--- config.mk ---
export PLATFORM = asap7
export DESIGN_NAME = stream_accumulator
export DESIGN_NICKNAME = d
export VERILOG_FILES = /design/src/rtl/stream_accumulator.sv
export SDC_FILE = /design/constraint.sdc
export NUM_CORES = 1
export LEC_CHECK = 0
export ABC_CLOCK_PERIOD_IN_PS = 715
export BUFFER_PORTS_ARGS = -buffer_cell BUFx4_ASAP7_75t_R
export CORE_MARGIN = 2.5
export CORE_UTILIZATION = 58
export CORNER = TC
export CTS_CLUSTER_DIAMETER = 40
export CTS_CLUSTER_SIZE = 25
export DETAILED_ROUTE_END_ITERATION = 16
export PLACE_DENSITY = 0.85
export SYNTH_ARGS = -nofsm -noshare
export SYNTH_HDL_FRONTEND = slang
export SYNTH_SLANG_ARGS = --single-unit
export TNS_END_PERCENT = 10
--- constraint.sdc ---
# times in ps, capacitances in fF
create_clock -name clk -period 715 [get_ports clk]
set_input_delay 71.5 -clock clk [delete_from_list [all_inputs] [get_ports clk]]
set_output_delay 71.5 -clock clk [all_outputs]
set_load 3 [all_outputs]
--- src/rtl/stream_accumulator.sv ---
// Streaming unsigned accumulator over a valid/ready port.
// Sums a programmed count of operands through a ripple-carry adder.
module sa_fa_cell (
  input  logic a,
  input  logic b,
  input  logic ci,
  output logic s,
  output logic co
);
  assign s  = a ^ b ^ ci;
  assign co = (a & b) | (ci & (a ^ b));
endmodule

module sa_ripple_adder #(
  parameter int N = 8
) (
  input  logic [N-1:0] a,
  input  logic [N-1:0] b,
  input  logic         cin,
  output logic [N-1:0] sum,
  output logic         cout
);
  logic [N:0] c;
  assign c[0] = cin;
  for (genvar i = 0; i < N; i++) begin : g_bit
    sa_fa_cell u_fa (
      .a  (a[i]),
      .b  (b[i]),
      .ci (c[i]),
      .s  (sum[i]),
      .co (c[i+1])
    );
  end
  assign cout = c[N];
endmodule

module stream_accumulator #(
  parameter int N     = 8,
  parameter int CNT_W = 4
) (
  input  logic             clk,
  input  logic             rst_n,
  input  logic             start,
  input  logic [CNT_W-1:0] len,
  input  logic             in_valid,
  input  logic [N-1:0]     in_data,
  output logic             in_ready,
  output logic             out_valid,
  input  logic             out_ready,
  output logic [N-1:0]     out_sum,
  output logic             out_overflow,
  output logic             busy
);
  typedef enum logic [1:0] {
    IDLE,
    ACCUM,
    DONE
  } state_e;

  state_e           state_q, state_d;
  logic [N-1:0]     acc_q, acc_d;
  logic             ovf_q, ovf_d;
  logic [CNT_W-1:0] rem_q, rem_d;
  logic [N-1:0]     add_sum;
  logic             add_cout;

  sa_ripple_adder #(.N(N)) u_add (
    .a    (acc_q),
    .b    (in_data),
    .cin  (1'b0),
    .sum  (add_sum),
    .cout (add_cout)
  );

  always_comb begin
    state_d   = state_q;
    acc_d     = acc_q;
    ovf_d     = ovf_q;
    rem_d     = rem_q;
    in_ready  = 1'b0;
    out_valid = 1'b0;
    unique case (state_q)
      IDLE: begin
        if (start) begin
          acc_d   = '0;
          ovf_d   = 1'b0;
          rem_d   = len;
          state_d = (len == '0) ? DONE : ACCUM;
        end
      end
      ACCUM: begin
        in_ready = 1'b1;
        if (in_valid) begin
          acc_d = add_sum;
          ovf_d = ovf_q | add_cout;
          rem_d = rem_q - 1'b1;
          if (rem_q == CNT_W'(1)) state_d = DONE;
        end
      end
      DONE: begin
        out_valid = 1'b1;
        if (out_ready) state_d = IDLE;
      end
      default: state_d = IDLE;
    endcase
  end

  always_ff @(posedge clk or negedge rst_n) begin
    if (!rst_n) begin
      state_q <= IDLE;
      acc_q   <= '0;
      ovf_q   <= 1'b0;
      rem_q   <= '0;
    end else begin
      state_q <= state_d;
      acc_q   <= acc_d;
      ovf_q   <= ovf_d;
      rem_q   <= rem_d;
    end
  end

  assign out_sum      = acc_q;
  assign out_overflow = ovf_q;
  assign busy         = (state_q != IDLE);
endmodule

==> results of run 1 <==
-- kinds of logic (layout without fill, tap and decap cells) --
group	count (synthesis)	in the layout	synth area share (%)
compound gates	25	25	20.9
xor+xnor	1	1	1.05
fa+ha+maj	7	7	8.90
buf+inv	45	64	16.8
flops	15	15	37.3
other cells	1	15	0.287
simple gates	24	24	14.7
-- where the power goes --
group          internal, mW  switching [mW]
Clock               0.00570         0.00782
Sequential           0.0389          0.0171
Combinational        0.0502          0.0477
-- layout make-up --
type                            instances  area (sq um)  share of cell area (%)
Tap cell                               36          1.05                    5.55
Sequential cell                        15          5.69                    30.1
Tie cell                               15         0.656                    3.47
Inverter                               32          1.43                    7.56
Timing Repair Buffer                   28          2.86                    15.1
Multi-Input combinational cell         57          6.94                    36.7
Clock buffer                            4         0.292                    1.54
-- metal layers --
metal	up-vias	share of wire [%]	global-route usage, %
M1	414	-	-
M2	595	30	7.03
M3	94	48	7.12
M7	-	0	0
M4	25	12	1.88
M5	0	9.2	2.31
M6	0	0	0
-- stage by stage --
stage / instance area (sq um) / instances / util (%) / setup slack, ps / hold WS (ps)
after detailed placement: 18.6 / 183 / 75.5 / 258 / 61.6
after global placement: 18.6 / 183 / 75.5 / 264 / 60.1
after CTS: 18.9 / 187 / 76.7 / 255 / 27.0
after global routing: 18.9 / 187 / 76.7 / 237 / 24.6
final: 18.9 / 187 / 76.7 / 257 / 27.2
after floorplan: 15.8 / 132 / - / 281 / 50.3
-- critical path: cells and delay by family, from the launching register on --
kind / cells / cell delay [ps]
compound gates: 1 / 16
fa+ha+maj: 6 / 147
xor+xnor: 1 / 44
flops: 1 / 72
simple gates: 2 / 39
buf+inv: 7 / 123
-- cell usage after synthesis (all sizes together) --
library cell  count  share of area [%]
DFFASRHQN        15                 37
NOR2              3                1.7
AOI22             2                1.9
NAND2             4                2.3
MAJ               1               0.86
BUF              13                7.5
AOI21             1               0.77
AND2              5                2.9
NAND3             1                1.1
INV              32                9.4
OA31              2                2.9
AND5              1               0.77
AND4              1               0.67
XNOR2             1                1.1
AO32              8                6.1
AND3              7                4.0
TIEHI             1               0.29
AO21              7                4.0
OA21              1               0.67
OR4               2                1.3
FA                6                8.0
AO221             1                1.1
OA22              1               0.96
OAI22             1               0.96
AO31              1                1.5
-- registers in the layout, indices dropped and copies added (netlist names) --
signal        flops
out_overflow      1
state_q           2
out_sum           8
rem_q             4
-- how the worst min path moves through the flow --
stage	start	end	slack (ps)	cells past startpoint
4_1_cts	rst_n	out_sum[3]$_DFFE_PN0P_	27	1
2_1_floorplan	rst_n	out_overflow$_DFFE_PN0P_	50	0
3_5_place_dp	rem_q[3]$_DFFE_PN0P_	rem_q[3]$_DFFE_PN0P_	62	1
3_3_place_gp	rem_q[3]$_DFFE_PN0P_	rem_q[3]$_DFFE_PN0P_	60	1
6_report	rst_n	out_sum[7]$_DFFE_PN0P_	27	1
5_1_grt	rst_n	out_sum[3]$_DFFE_PN0P_	25	1
==> run_summary.xml, run 1 <==
<?xml version="1.0" encoding="UTF-8"?>
<metrics>
  <group name="route">
    <metric name="drt_iter0_markers" unit="">37</metric>
    <metric name="detailroute.wirelength.m4" unit="um">39</metric>
    <metric name="routedLengthm2" unit="um">95</metric>
    <metric name="routed_wire_length_per_instance" unit="um">1.68</metric>
    <metric name="drt-pass1-iter-count" unit="">4</metric>
    <metric name="route.vias.total" unit="">1128</metric>
    <metric name="finalWirelength" unit="um">314</metric>
    <metric name="ant_nets" unit="">0</metric>
    <metric name="detailroute.wirelength.m3" unit="um">150</metric>
    <metric name="viasPerCell" unit="">6.03</metric>
    <metric name="drcViolationCount" unit="">0</metric>
  </group>
  <group name="sta">
    <metric name="grt_setup_unrepaired" unit="">false</metric>
    <metric name="finalSetupViolCount" unit="">0</metric>
    <metric name="worst_clock_skew" unit="ps">3.76</metric>
    <metric name="fmax" unit="MHz">2180</metric>
    <metric name="worst-slew-pin-transition" unit="ps">147</metric>
    <metric name="worst_slew_margin_rel" unit="%">54.1</metric>
    <metric name="post-route-period-util" unit="%">64.0</metric>
    <metric name="period_minus_slack" unit="ps">458</metric>
    <metric name="hold_violation_count_in_the_final_report" unit="">0</metric>
    <metric name="setup_tns" unit="ps">0</metric>
    <metric name="max_slew_violation_count" unit="">0</metric>
  </group>
  <group name="clock_network">
    <metric name="cts_hold_repair.buffers" unit="">0</metric>
    <metric name="post-cts-setup-buffers" unit="">0</metric>
    <metric name="cts_sinks" unit="">15</metric>
    <metric name="clkSlewWorstSetupHoldPaths" unit="ps">28</metric>
    <metric name="cts_repair_resize_count" unit="">0</metric>
    <metric name="max-clock-path-buffers" unit="">2</metric>
    <metric name="cts_tree" unit="">built</metric>
    <metric name="htree_num_levels" unit="">1</metric>
    <metric name="insertion_delay" unit="ps">43</metric>
    <metric name="cts_made_buffers" unit="">3</metric>
    <metric name="clock_tree_root_buffer_cell" unit="">BUFx2_ASAP7_75t_R</metric>
  </group>
  <group name="finish">
    <metric name="antennaDiodeCount" unit="">0</metric>
    <metric name="fillers" unit="">139</metric>
    <metric name="final_layout_size_suffix_gt1_share" unit="%">30.5</metric>
    <metric name="most-common-layout-cells" unit="">INVx1_ASAP7_75t_R, BUFx4_ASAP7_75t_R, DFFASRHQNx1_ASAP7_75t_R, TIEHIx1_ASAP7_75t_R, AO32x1_ASAP7_75t_R</metric>
    <metric name="finish.net_count" unit="">175</metric>
    <metric name="layout.cells.most_common" unit="">INVx1_ASAP7_75t_R</metric>
    <metric name="area_growth" unit="%">24.1</metric>
  </group>
  <group name="die">
    <metric name="num_io_pins" unit="">29</metric>
    <metric name="effective_utilization_at_floorplan" unit="%">61.8</metric>
    <metric name="dieHeight" unit="um">10.1</metric>
    <metric name="placementRows" unit="">18</metric>
    <metric name="design.die.area" unit="sq um">103</metric>
    <metric name="die-width" unit="um">10.1</metric>
    <metric name="floorplan.core_area" unit="sq um">24.7</metric>
  </group>
  <group name="setup_path">
    <metric name="arrival" unit="ps">485</metric>
    <metric name="cp-end-kind" unit="">flop</metric>
    <metric name="setup.worst_path.start" unit="">out_sum[0]$_DFFE_PN0P_</metric>
    <metric name="regToRegStartpoint" unit="">out_sum[0]$_DFFE_PN0P_</metric>
    <metric name="cp_slowest_stage_delay" unit="ps">72</metric>
    <metric name="r2r_end" unit="">out_sum[7]$_DFFE_PN0P_</metric>
    <metric name="r2r_slack" unit="ps">257</metric>
    <metric name="path_common_cell" unit="">INVx1_ASAP7_75t_R</metric>
    <metric name="timing.reg2reg.worst_path_depth" unit="">17</metric>
    <metric name="critPathRequiredTime" unit="ps">742</metric>
    <metric name="worst_setup_path_start_kind" unit="">flop</metric>
    <metric name="worst-path-max-fanout" unit="">3</metric>
    <metric name="crit_chain" unit="">INVx1 &gt; NAND2x1 &gt; FAx1 &gt; INVx1 &gt; FAx1 &gt; INVx1 &gt; FAx1 &gt; INVx1 &gt; FAx1 &gt; INVx1 &gt; FAx1 &gt; INVx1 &gt; FAx1 &gt; XNOR2x2 &gt; INVx1 &gt; AND3x1 &gt; AO21x1</metric>
    <metric name="cp_slowest_cell" unit="">DFFASRHQNx1_ASAP7_75t_R</metric>
    <metric name="critical_path.endpoint" unit="">out_sum[7]$_DFFE_PN0P_</metric>
    <metric name="critPathKind" unit="">reg2reg</metric>
  </group>
  <group name="placed_design">
    <metric name="place_congestion" unit="">0.487</metric>
    <metric name="detailedPlacementHpwl" unit="um">260</metric>
    <metric name="io_buffer_count" unit="">28</metric>
  </group>
  <group name="synth">
    <metric name="yosys_register_bits" unit="">15</metric>
    <metric name="synth_sequential_area_ratio" unit="%">37.3</metric>
    <metric name="ys.warnings.count" unit="">1</metric>
    <metric name="synth.cell_area" unit="sq um">15.2</metric>
    <metric name="postSynthAreaPerCell" unit="sq um">0.129</metric>
    <metric name="synth.lib_cells_used.distinct" unit="">28</metric>
    <metric name="syn_inst" unit="">118</metric>
  </group>
  <group name="status">
    <metric name="result_of_the_run" unit="">finished clean</metric>
  </group>
  <group name="pwr">
    <metric name="fin_total_pwr" unit="mW">0.167</metric>
    <metric name="p_per_area" unit="nW/um^2">8850</metric>
    <metric name="ir_worst_vdd" unit="uV">3870</metric>
    <metric name="power.leakage" unit="nW">12.1</metric>
  </group>
  <group name="global_route">
    <metric name="grt_overflow" unit="">0</metric>
    <metric name="grtUsageTotal" unit="%">3.73</metric>
    <metric name="largest_net_degree_at_the_start_of_global_routing" unit="">17</metric>
    <metric name="vias_in_the_first_global_route" unit="">1056</metric>
    <metric name="grt_pass1_wl" unit="um">488</metric>
  </group>
  <group name="hold_path">
    <metric name="worst_hold_path_type" unit="">in2async</metric>
  </group>
  <group name="flow_run">
    <metric name="max_cap_violations" unit="">0</metric>
  </group>
</metrics>
(Power assumes the default switching activity.)
==> inputs of run 2 (changes only) <==
- ABC_CLOCK_PERIOD_IN_PS: 715 -> 400
- CORE_UTILIZATION: 58 -> 48
- PLACE_DENSITY: 0.85 -> 0.75
- clock period: 715 -> 400 ps (I/O delays scaled with it)
==> run 2 against run 1 <==
  * The run now ends with negative setup slack unresolved
  * Non-clock buffer count rose by 4
  * Flip-flop and latch count did not move
  * Design area grew 2.5%
  * First-iteration DRC count fell by 51%
  * Via count decreased by 0.98%
  * Register-to-register slack got worse by 300 ps
  * Critical path depth is the same
==> run_summary.xml, run 2 (synthesis gave the netlist of run 1 again) <==
<?xml version="1.0" encoding="UTF-8"?>
<metrics>
  <group name="status">
    <metric name="result_of_the_run" unit="">complete, but fails checks</metric>
    <metric name="violations" unit="">negative setup slack</metric>
  </group>
  <group name="setup_path">
    <metric name="critPathKind" unit="">reg2reg</metric>
    <metric name="worst_setup_path_start_kind" unit="">flop</metric>
    <metric name="critical_path.endpoint" unit="">out_sum[7]$_DFFE_PN0P_</metric>
    <metric name="timing.reg2reg.worst_path_depth" unit="">17</metric>
    <metric name="cp.buffers_inverters" unit="">7</metric>
    <metric name="path_common_cell" unit="">FAx1_ASAP7_75t_R</metric>
    <metric name="cp-end-kind" unit="">flop</metric>
    <metric name="r2r_end" unit="">out_sum[7]$_DFFE_PN0P_</metric>
    <metric name="worst-path-stages" unit="">17</metric>
    <metric name="crit_chain" unit="">INVx2 &gt; NAND2x1 &gt; FAx1 &gt; INVx1 &gt; FAx1 &gt; INVx1 &gt; FAx1 &gt; INVx1 &gt; FAx1 &gt; INVx1 &gt; FAx1 &gt; INVx1 &gt; FAx1 &gt; XNOR2x2 &gt; INVx2 &gt; AND3x1 &gt; AO21x1</metric>
    <metric name="r2r_slack" unit="ps">-47</metric>
    <metric name="critPathRequiredTime" unit="ps">427</metric>
    <metric name="setup.worst_path.start" unit="">out_sum[0]$_DFFE_PN0P_</metric>
    <metric name="regToRegStartpoint" unit="">out_sum[0]$_DFFE_PN0P_</metric>
    <metric name="worst-path-max-fanout" unit="">3</metric>
    <metric name="cp_slowest_stage_delay" unit="ps">68</metric>
    <metric name="cp_slowest_cell" unit="">DFFASRHQNx1_ASAP7_75t_R</metric>
    <metric name="cpLargestDelayFamily" unit="">adder cells</metric>
    <metric name="arrival" unit="ps">474</metric>
  </group>
  <group name="sta">
    <metric name="post-route-period-util" unit="%">112</metric>
    <metric name="fmax" unit="MHz">2240</metric>
    <metric name="max_slew_violation_count" unit="">0</metric>
    <metric name="setup_tns" unit="ps">-88.3</metric>
    <metric name="fin_hold_ws" unit="ps">9.86</metric>
    <metric name="worst_clock_skew" unit="ps">2.94</metric>
    <metric name="grt_setup_unrepaired" unit="">true</metric>
    <metric name="worst_slew_margin_rel" unit="%">53.2</metric>
    <metric name="worst-slew-pin-transition" unit="ps">150</metric>
    <metric name="finalSetupViolCount" unit="">2</metric>
    <metric name="period_minus_slack" unit="ps">447</metric>
    <metric name="post-route-worst-setup-slack" unit="ps">-47.2</metric>
    <metric name="hold_violation_count_in_the_final_report" unit="">0</metric>
  </group>
  <group name="clock_network">
    <metric name="cts_tree" unit="">built</metric>
    <metric name="post-cts-setup-buffers" unit="">0</metric>
    <metric name="cts_made_buffers" unit="">3</metric>
    <metric name="insertion_delay" unit="ps">43</metric>
    <metric name="clkSlewWorstSetupHoldPaths" unit="ps">27</metric>
    <metric name="htree_num_levels" unit="">1</metric>
    <metric name="cts_sinks" unit="">15</metric>
    <metric name="clock_tree_root_buffer_cell" unit="">BUFx2_ASAP7_75t_R</metric>
    <metric name="max-clock-path-buffers" unit="">2</metric>
  </group>
  <group name="pwr">
    <metric name="p_per_area" unit="nW/um^2">15700</metric>
    <metric name="power.leakage" unit="nW">12.6</metric>
    <metric name="ir_worst_vdd" unit="uV">7470</metric>
    <metric name="fin_total_pwr" unit="mW">0.304</metric>
  </group>
  <group name="route">
    <metric name="drt-pass1-iter-count" unit="">2</metric>
    <metric name="ant_nets" unit="">0</metric>
    <metric name="drcViolationCount" unit="">0</metric>
    <metric name="drt_iter0_markers" unit="">18</metric>
    <metric name="viasPerCell" unit="">5.73</metric>
    <metric name="routed_wire_length_per_instance" unit="um">1.66</metric>
    <metric name="finalWirelength" unit="um">324</metric>
    <metric name="route.vias.total" unit="">1117</metric>
  </group>
  <group name="global_route">
    <metric name="largest_net_degree_at_the_start_of_global_routing" unit="">17</metric>
    <metric name="grt_pass1_wl" unit="um">520</metric>
    <metric name="vias_in_the_first_global_route" unit="">1111</metric>
    <metric name="grt_overflow" unit="">0</metric>
    <metric name="grtUsageTotal" unit="%">3.53</metric>
  </group>
  <group name="finish">
    <metric name="most-common-layout-cells" unit="">INVx1_ASAP7_75t_R, BUFx4_ASAP7_75t_R, DFFASRHQNx1_ASAP7_75t_R, TIEHIx1_ASAP7_75t_R, AO32x1_ASAP7_75t_R</metric>
    <metric name="layout.cells.most_common" unit="">INVx1_ASAP7_75t_R</metric>
    <metric name="flip_flop_count_of_the_largest_register_all_copies_and_words_added" unit="">8</metric>
    <metric name="non_filler_cells_final" unit="">195</metric>
    <metric name="finish.net_count" unit="">179</metric>
    <metric name="finalInstanceArea" unit="sq um">19.4</metric>
    <metric name="final_core_util" unit="%">64.6</metric>
    <metric name="final_layout_size_suffix_gt1_share" unit="%">33.5</metric>
    <metric name="area_growth" unit="%">27.3</metric>
    <metric name="antennaDiodeCount" unit="">0</metric>
  </group>
  <group name="placed_design">
    <metric name="detailedPlacementHpwl" unit="um">269</metric>
    <metric name="post_place_setup_slack" unit="ps">-48.1</metric>
    <metric name="dp.cells" unit="">190</metric>
    <metric name="io_buffer_count" unit="">28</metric>
    <metric name="place_congestion" unit="">0.460</metric>
    <metric name="dpl-instance-area" unit="sq um">19.0</metric>
  </group>
  <group name="die">
    <metric name="dieHeight" unit="um">10.6</metric>
    <metric name="num_io_pins" unit="">29</metric>
    <metric name="effective_utilization_at_floorplan" unit="%">50.7</metric>
    <metric name="die-width" unit="um">10.6</metric>
    <metric name="design.die.area" unit="sq um">113</metric>
    <metric name="placementRows" unit="">20</metric>
    <metric name="floorplan.core_area" unit="sq um">30.0</metric>
  </group>
  <group name="hold_path">
    <metric name="worst_hold_path_type" unit="">in2async</metric>
  </group>
  <group name="flow_run">
    <metric name="max_cap_violations" unit="">0</metric>
  </group>
</metrics>
run 2: what timing repair did:
item                                    4_1_cts  5_1_grt
resized for setup                             1        1
endpoints found under the setup margin        3        3
pin swaps                                     1        1
endpoints found under the hold margin        15        0
hold buffers                                  1        0
run 2: routing by layer:
| layer | vias to the layer above | part of all wire (%) | wire length, um | GRT usage (%) |
|---|---|---|---|---|
| M7 | - | 0 | 0 | 0 |
| M6 | 0 | 0 | 0 | 0 |
| M5 | 0 | 6.2 | 20 | 1.26 |
| M4 | 22 | 9.3 | 30 | 1.75 |
| M3 | 67 | 51 | 166 | 7.37 |
| M2 | 606 | 33 | 106 | 6.78 |
| M1 | 422 | - | - | - |
run 2: layout make-up:
| cell class | instances | area [sq um] |
|---|---|---|
| clock buffers | 4 | 0.292 |
| repair buffers | 32 | 3.19 |
| fillers | 185 | 10.6 |
| multi-input cells | 57 | 6.94 |
| tie cells | 15 | 0.656 |
| well taps | 40 | 1.17 |
| flip-flops and latches | 15 | 5.69 |
| inverters | 32 | 1.46 |
run 2: worst min path at each step:
stage / cells past startpoint / to / slack [ps] / from
3_3_place_gp: 1 / out_sum[3]$_DFFE_PN0P_ / 48 / rst_n
3_5_place_dp: 1 / out_sum[3]$_DFFE_PN0P_ / 48 / rst_n
2_1_floorplan: 0 / out_overflow$_DFFE_PN0P_ / 19 / rst_n
4_1_cts: 2 / out_sum[3]$_DFFE_PN0P_ / 11 / rst_n
5_1_grt: 2 / out_sum[3]$_DFFE_PN0P_ / 10 / rst_n
6_report: 2 / out_sum[3]$_DFFE_PN0P_ / 10 / rst_n
run 2: worst reg2reg max path, stage by stage (launching register included):
cell,delay (ps)
DFFASRHQNx1_ASAP7_75t_R,68
INVx2_ASAP7_75t_R,16
NAND2x1_ASAP7_75t_R,14
FAx1_ASAP7_75t_R,22
INVx1_ASAP7_75t_R,18
FAx1_ASAP7_75t_R,23
INVx1_ASAP7_75t_R,18
FAx1_ASAP7_75t_R,24
INVx1_ASAP7_75t_R,19
FAx1_ASAP7_75t_R,24
INVx1_ASAP7_75t_R,18
FAx1_ASAP7_75t_R,23
INVx1_ASAP7_75t_R,19
FAx1_ASAP7_75t_R,32
XNOR2x2_ASAP7_75t_R,46
INVx2_ASAP7_75t_R,8
AND3x1_ASAP7_75t_R,24
AO21x1_ASAP7_75t_R,17
run 2: power breakdown:
group / leakage, nW / switching (mW) / internal, mW
Clock: 0.273 / 0.0140 / 0.0102
Sequential: 2.48 / 0.0304 / 0.0695
Combinational: 9.85 / 0.0875 / 0.0929
Total: 12.6 / 0.132 / 0.173
==> inputs of run 3 (changes only) <==
- PLACE_DENSITY: 0.75 -> 0.76
- SYNTH_HIERARCHICAL: default -> 1
- SYNTH_MINIMUM_KEEP_SIZE: default -> 0
==> run 3 against run 2 <==
  * The run still ends with negative setup slack unresolved
  * Non-clock buffer count shrank 2
  * Sequential share of layout area down 0.088 points
  * Sequential power shrank 7.3%
  * Critical path depth is 2 higher
  * Clock power hardly changed
  * Routed wire length down 3.7%
  * Critical endpoint unchanged
  * Largest cell class unchanged
==> run_summary.xml, run 3 <==
<?xml version="1.0" encoding="UTF-8"?>
<metrics>
  <group name="placed_design">
    <metric name="place_congestion" unit="">0.495</metric>
    <metric name="io_buffer_count" unit="">28</metric>
    <metric name="detailedPlacementHpwl" unit="um">256</metric>
    <metric name="post_place_setup_slack" unit="ps">-102</metric>
    <metric name="dpl-instance-area" unit="sq um">19.1</metric>
  </group>
  <group name="die">
    <metric name="design.die.area" unit="sq um">112</metric>
    <metric name="floorplan.core_area" unit="sq um">28.3</metric>
    <metric name="die-width" unit="um">10.6</metric>
    <metric name="num_io_pins" unit="">29</metric>
    <metric name="effective_utilization_at_floorplan" unit="%">52.6</metric>
    <metric name="placementRows" unit="">19</metric>
    <metric name="dieHeight" unit="um">10.6</metric>
  </group>
  <group name="setup_path">
    <metric name="cp_slowest_cell" unit="">DFFASRHQNx1_ASAP7_75t_R</metric>
    <metric name="cpLargestDelayFamily" unit="">adder cells</metric>
    <metric name="worst_setup_path_start_kind" unit="">flop</metric>
    <metric name="crit_chain" unit="">INVx2 &gt; FAx1 &gt; INVx3 &gt; FAx1 &gt; INVx3 &gt; FAx1 &gt; INVx3 &gt; FAx1 &gt; INVx3 &gt; FAx1 &gt; INVx3 &gt; FAx1 &gt; INVx3 &gt; FAx1 &gt; INVx3 &gt; FAx1 &gt; BUFx3 &gt; INVx3 &gt; AO32x1</metric>
    <metric name="cp-end-kind" unit="">flop</metric>
    <metric name="cp.buffers_inverters" unit="">10</metric>
    <metric name="setup.worst_path.start" unit="">out_sum[0]$_DFFE_PN0P_</metric>
    <metric name="critPathKind" unit="">reg2reg</metric>
    <metric name="critPathRequiredTime" unit="ps">426</metric>
    <metric name="regToRegStartpoint" unit="">out_sum[0]$_DFFE_PN0P_</metric>
    <metric name="cp_slowest_stage_delay" unit="ps">63</metric>
    <metric name="arrival" unit="ps">527</metric>
    <metric name="worst-path-max-fanout" unit="">3</metric>
  </group>
  <group name="pwr">
    <metric name="p_per_area" unit="nW/um^2">16700</metric>
    <metric name="ir_worst_vdd" unit="uV">7910</metric>
    <metric name="net-switching-power" unit="mW">0.144</metric>
    <metric name="combinationalPowerShare" unit="%">64.0</metric>
    <metric name="power.leakage" unit="nW">13.0</metric>
    <metric name="sequentialPowerShare" unit="%">28.5</metric>
    <metric name="internal-power" unit="mW">0.181</metric>
    <metric name="share_clk_of_total_power" unit="%">7.5</metric>
    <metric name="sw_frac_of_total" unit="%">44.3</metric>
  </group>
  <group name="synth">
    <metric name="yosys_register_bits" unit="">15</metric>
    <metric name="postSynth.asyncResetShare" unit="%">100</metric>
    <metric name="synth_sequential_area_ratio" unit="%">38.3</metric>
    <metric name="post_synth_top_cells" unit="">INVx1_ASAP7_75t_R, INVx3_ASAP7_75t_R, DFFASRHQNx1_ASAP7_75t_R, FAx1_ASAP7_75t_R, AO32x2_ASAP7_75t_R</metric>
    <metric name="yosys.area.top_type_share" unit="%">38.3</metric>
    <metric name="ys.warnings.count" unit="">41</metric>
    <metric name="postSynthAreaPerCell" unit="sq um">0.138</metric>
    <metric name="syn_inst" unit="">108</metric>
    <metric name="synth.lib_cells_used.distinct" unit="">29</metric>
    <metric name="postSynth.topFlopCell" unit="">DFFASRHQNx1_ASAP7_75t_R</metric>
    <metric name="synth.cell_area" unit="sq um">14.9</metric>
    <metric name="synth_top_cells_by_area" unit="">DFFASRHQNx1_ASAP7_75t_R, FAx1_ASAP7_75t_R, INVx3_ASAP7_75t_R, AO32x2_ASAP7_75t_R, INVx1_ASAP7_75t_R</metric>
    <metric name="largest_area_contributor_in_the_netlist" unit="">DFFASRHQNx1_ASAP7_75t_R</metric>
  </group>
  <group name="sta">
    <metric name="period_minus_slack" unit="ps">501</metric>
    <metric name="max_slew_violation_count" unit="">0</metric>
    <metric name="post-route-period-util" unit="%">125</metric>
    <metric name="worst_clock_skew" unit="ps">3.20</metric>
    <metric name="finalSetupViolCount" unit="">4</metric>
    <metric name="worst_slew_margin_rel" unit="%">62.0</metric>
    <metric name="worst-slew-pin-transition" unit="ps">122</metric>
    <metric name="setup_tns" unit="ps">-225</metric>
    <metric name="fmax" unit="MHz">2000</metric>
    <metric name="grt_setup_unrepaired" unit="">true</metric>
    <metric name="hold_violation_count_in_the_final_report" unit="">0</metric>
    <metric name="post-route-worst-setup-slack" unit="ps">-101</metric>
  </group>
  <group name="route">
    <metric name="drcViolationCount" unit="">0</metric>
    <metric name="drt-pass1-iter-count" unit="">3</metric>
    <metric name="ant_nets" unit="">0</metric>
    <metric name="routed_wire_length_per_instance" unit="um">1.65</metric>
    <metric name="viasPerCell" unit="">5.78</metric>
    <metric name="drt_iter0_markers" unit="">18</metric>
    <metric name="route.vias.total" unit="">1093</metric>
    <metric name="finalWirelength" unit="um">312</metric>
  </group>
  <group name="clock_network">
    <metric name="cts_tree" unit="">built</metric>
    <metric name="htree_num_levels" unit="">1</metric>
    <metric name="cts_sinks" unit="">15</metric>
    <metric name="max-clock-path-buffers" unit="">2</metric>
    <metric name="clock_tree_root_buffer_cell" unit="">BUFx2_ASAP7_75t_R</metric>
    <metric name="insertion_delay" unit="ps">43</metric>
    <metric name="clkSlewWorstSetupHoldPaths" unit="ps">27</metric>
    <metric name="post-cts-setup-buffers" unit="">0</metric>
    <metric name="cts_made_buffers" unit="">3</metric>
  </group>
  <group name="hold_path">
    <metric name="worst_hold_path_type" unit="">in2async</metric>
  </group>
  <group name="finish">
    <metric name="final_layout_size_suffix_gt1_share" unit="%">47.7</metric>
    <metric name="antennaDiodeCount" unit="">0</metric>
    <metric name="finish.net_count" unit="">177</metric>
    <metric name="most-common-layout-cells" unit="">BUFx4_ASAP7_75t_R, INVx3_ASAP7_75t_R, INVx1_ASAP7_75t_R, DFFASRHQNx1_ASAP7_75t_R, TIEHIx1_ASAP7_75t_R</metric>
    <metric name="area_growth" unit="%">30.9</metric>
    <metric name="finalInstanceArea" unit="sq um">19.4</metric>
    <metric name="layout.cells.most_common" unit="">BUFx4_ASAP7_75t_R</metric>
    <metric name="fillers" unit="">172</metric>
    <metric name="flip_flop_count_of_the_largest_register_all_copies_and_words_added" unit="">8</metric>
  </group>
  <group name="global_route">
    <metric name="grt_overflow" unit="">0</metric>
    <metric name="grt_pass1_wl" unit="um">516</metric>
    <metric name="largest_net_degree_at_the_start_of_global_routing" unit="">16</metric>
    <metric name="vias_in_the_first_global_route" unit="">1081</metric>
    <metric name="grtUsageTotal" unit="%">3.57</metric>
  </group>
  <group name="flow_run">
    <metric name="max_cap_violations" unit="">0</metric>
  </group>
  <group name="status">
    <metric name="violations" unit="">negative setup slack</metric>
    <metric name="result_of_the_run" unit="">complete, but fails checks</metric>
  </group>
</metrics>
## run 3: changes by cell type after synthesis, moves of 2 or more
cell,previous run,this run
AO21x1_ASAP7_75t_R,7,2
AO32x2_ASAP7_75t_R,0,7
OA22x2_ASAP7_75t_R,1,3
INVx3_ASAP7_75t_R,1,16
AO32x1_ASAP7_75t_R,8,2
FAx1_ASAP7_75t_R,6,8
OA211x2_ASAP7_75t_R,0,2
BUFx2_ASAP7_75t_R,10,3
AND3x1_ASAP7_75t_R,7,5
INVx1_ASAP7_75t_R,31,16
## run 3: power groups by stage
stage          clock (mW)  combinational (mW)  sequential, mW
3_5_place_dp            0               0.210          0.0939
6_report           0.0244               0.208          0.0926
2_1_floorplan           0               0.178          0.0833
3_3_place_gp            0               0.207          0.0932
5_1_grt            0.0262               0.219          0.0941
4_1_cts            0.0245               0.211          0.0926
## run 3: worst paths after layout
path                            slack [ps]                  endpoint  depth (start not counted)
worst max-delay path                  -101    out_sum[7]$_DFFE_PN0P_                         19
worst min-delay path                     8      rem_q[1]$_DFFE_PN0P_                          2
worst max register to register        -101    out_sum[7]$_DFFE_PN0P_                         19
worst min register to register          74  out_overflow$_DFFE_PN0P_                          2
max in group asynchronous              373    out_sum[4]$_DFFE_PN0P_                          2
min in group clk                        26      rem_q[0]$_DFFE_PN0P_                          3
## run 3: cells by family after synthesis
family | count (synthesis) | share of synthesized area (%)
compound gates | 22 | 19.3
fa+ha+maj | 8 | 11.0
buf+inv | 38 | 16.0
flops | 15 | 38.3
other cells | 2 | 0.589
simple gates | 23 | 14.8
## run 3: layout make-up
cell class / instances / area (sq um) / share of cell area (%)
clock buffer: 4 / 0.292 / 1.50
inverter: 33 / 1.94 / 9.97
multi-input combinational: 53 / 6.71 / 34.5
sequential: 15 / 5.69 / 29.2
tap: 38 / 1.11 / 5.70
tie: 16 / 0.700 / 3.60
timing repair buffer: 30 / 3.02 / 15.5
## run 3: routing by layer
metal,wire [um],GRT usage (%),vias to the layer above,part of all wire [%]
M7,0,0,-,0
M6,0,0,0,0
M5,21,1.86,0,6.7
M4,45,2.17,18,14
M3,144,6.53,82,46
M2,101,7.02,592,32
M1,-,-,401,-
## run 3: what timing repair did
item | CTS | global route
hold endpoints to repair | 15 | 0
gates resized for setup | 0 | 0
endpoints found under the setup margin | 4 | 4
pin swaps | 2 | 1
hold buffers | 1 | 0
## run 3: stage by stage
stage | hold WS, ps | utilization, % | total power, mW | cells
floorplan | 18.8 | - | 0.261 | 122
global placement | 47.3 | 67.5 | 0.300 | 184
detailed placement | 47.4 | 67.5 | 0.304 | 184
CTS | 9.75 | 68.8 | 0.328 | 189
global route | 7.53 | 68.8 | 0.339 | 189
finish | 8.46 | 68.8 | 0.325 | 189
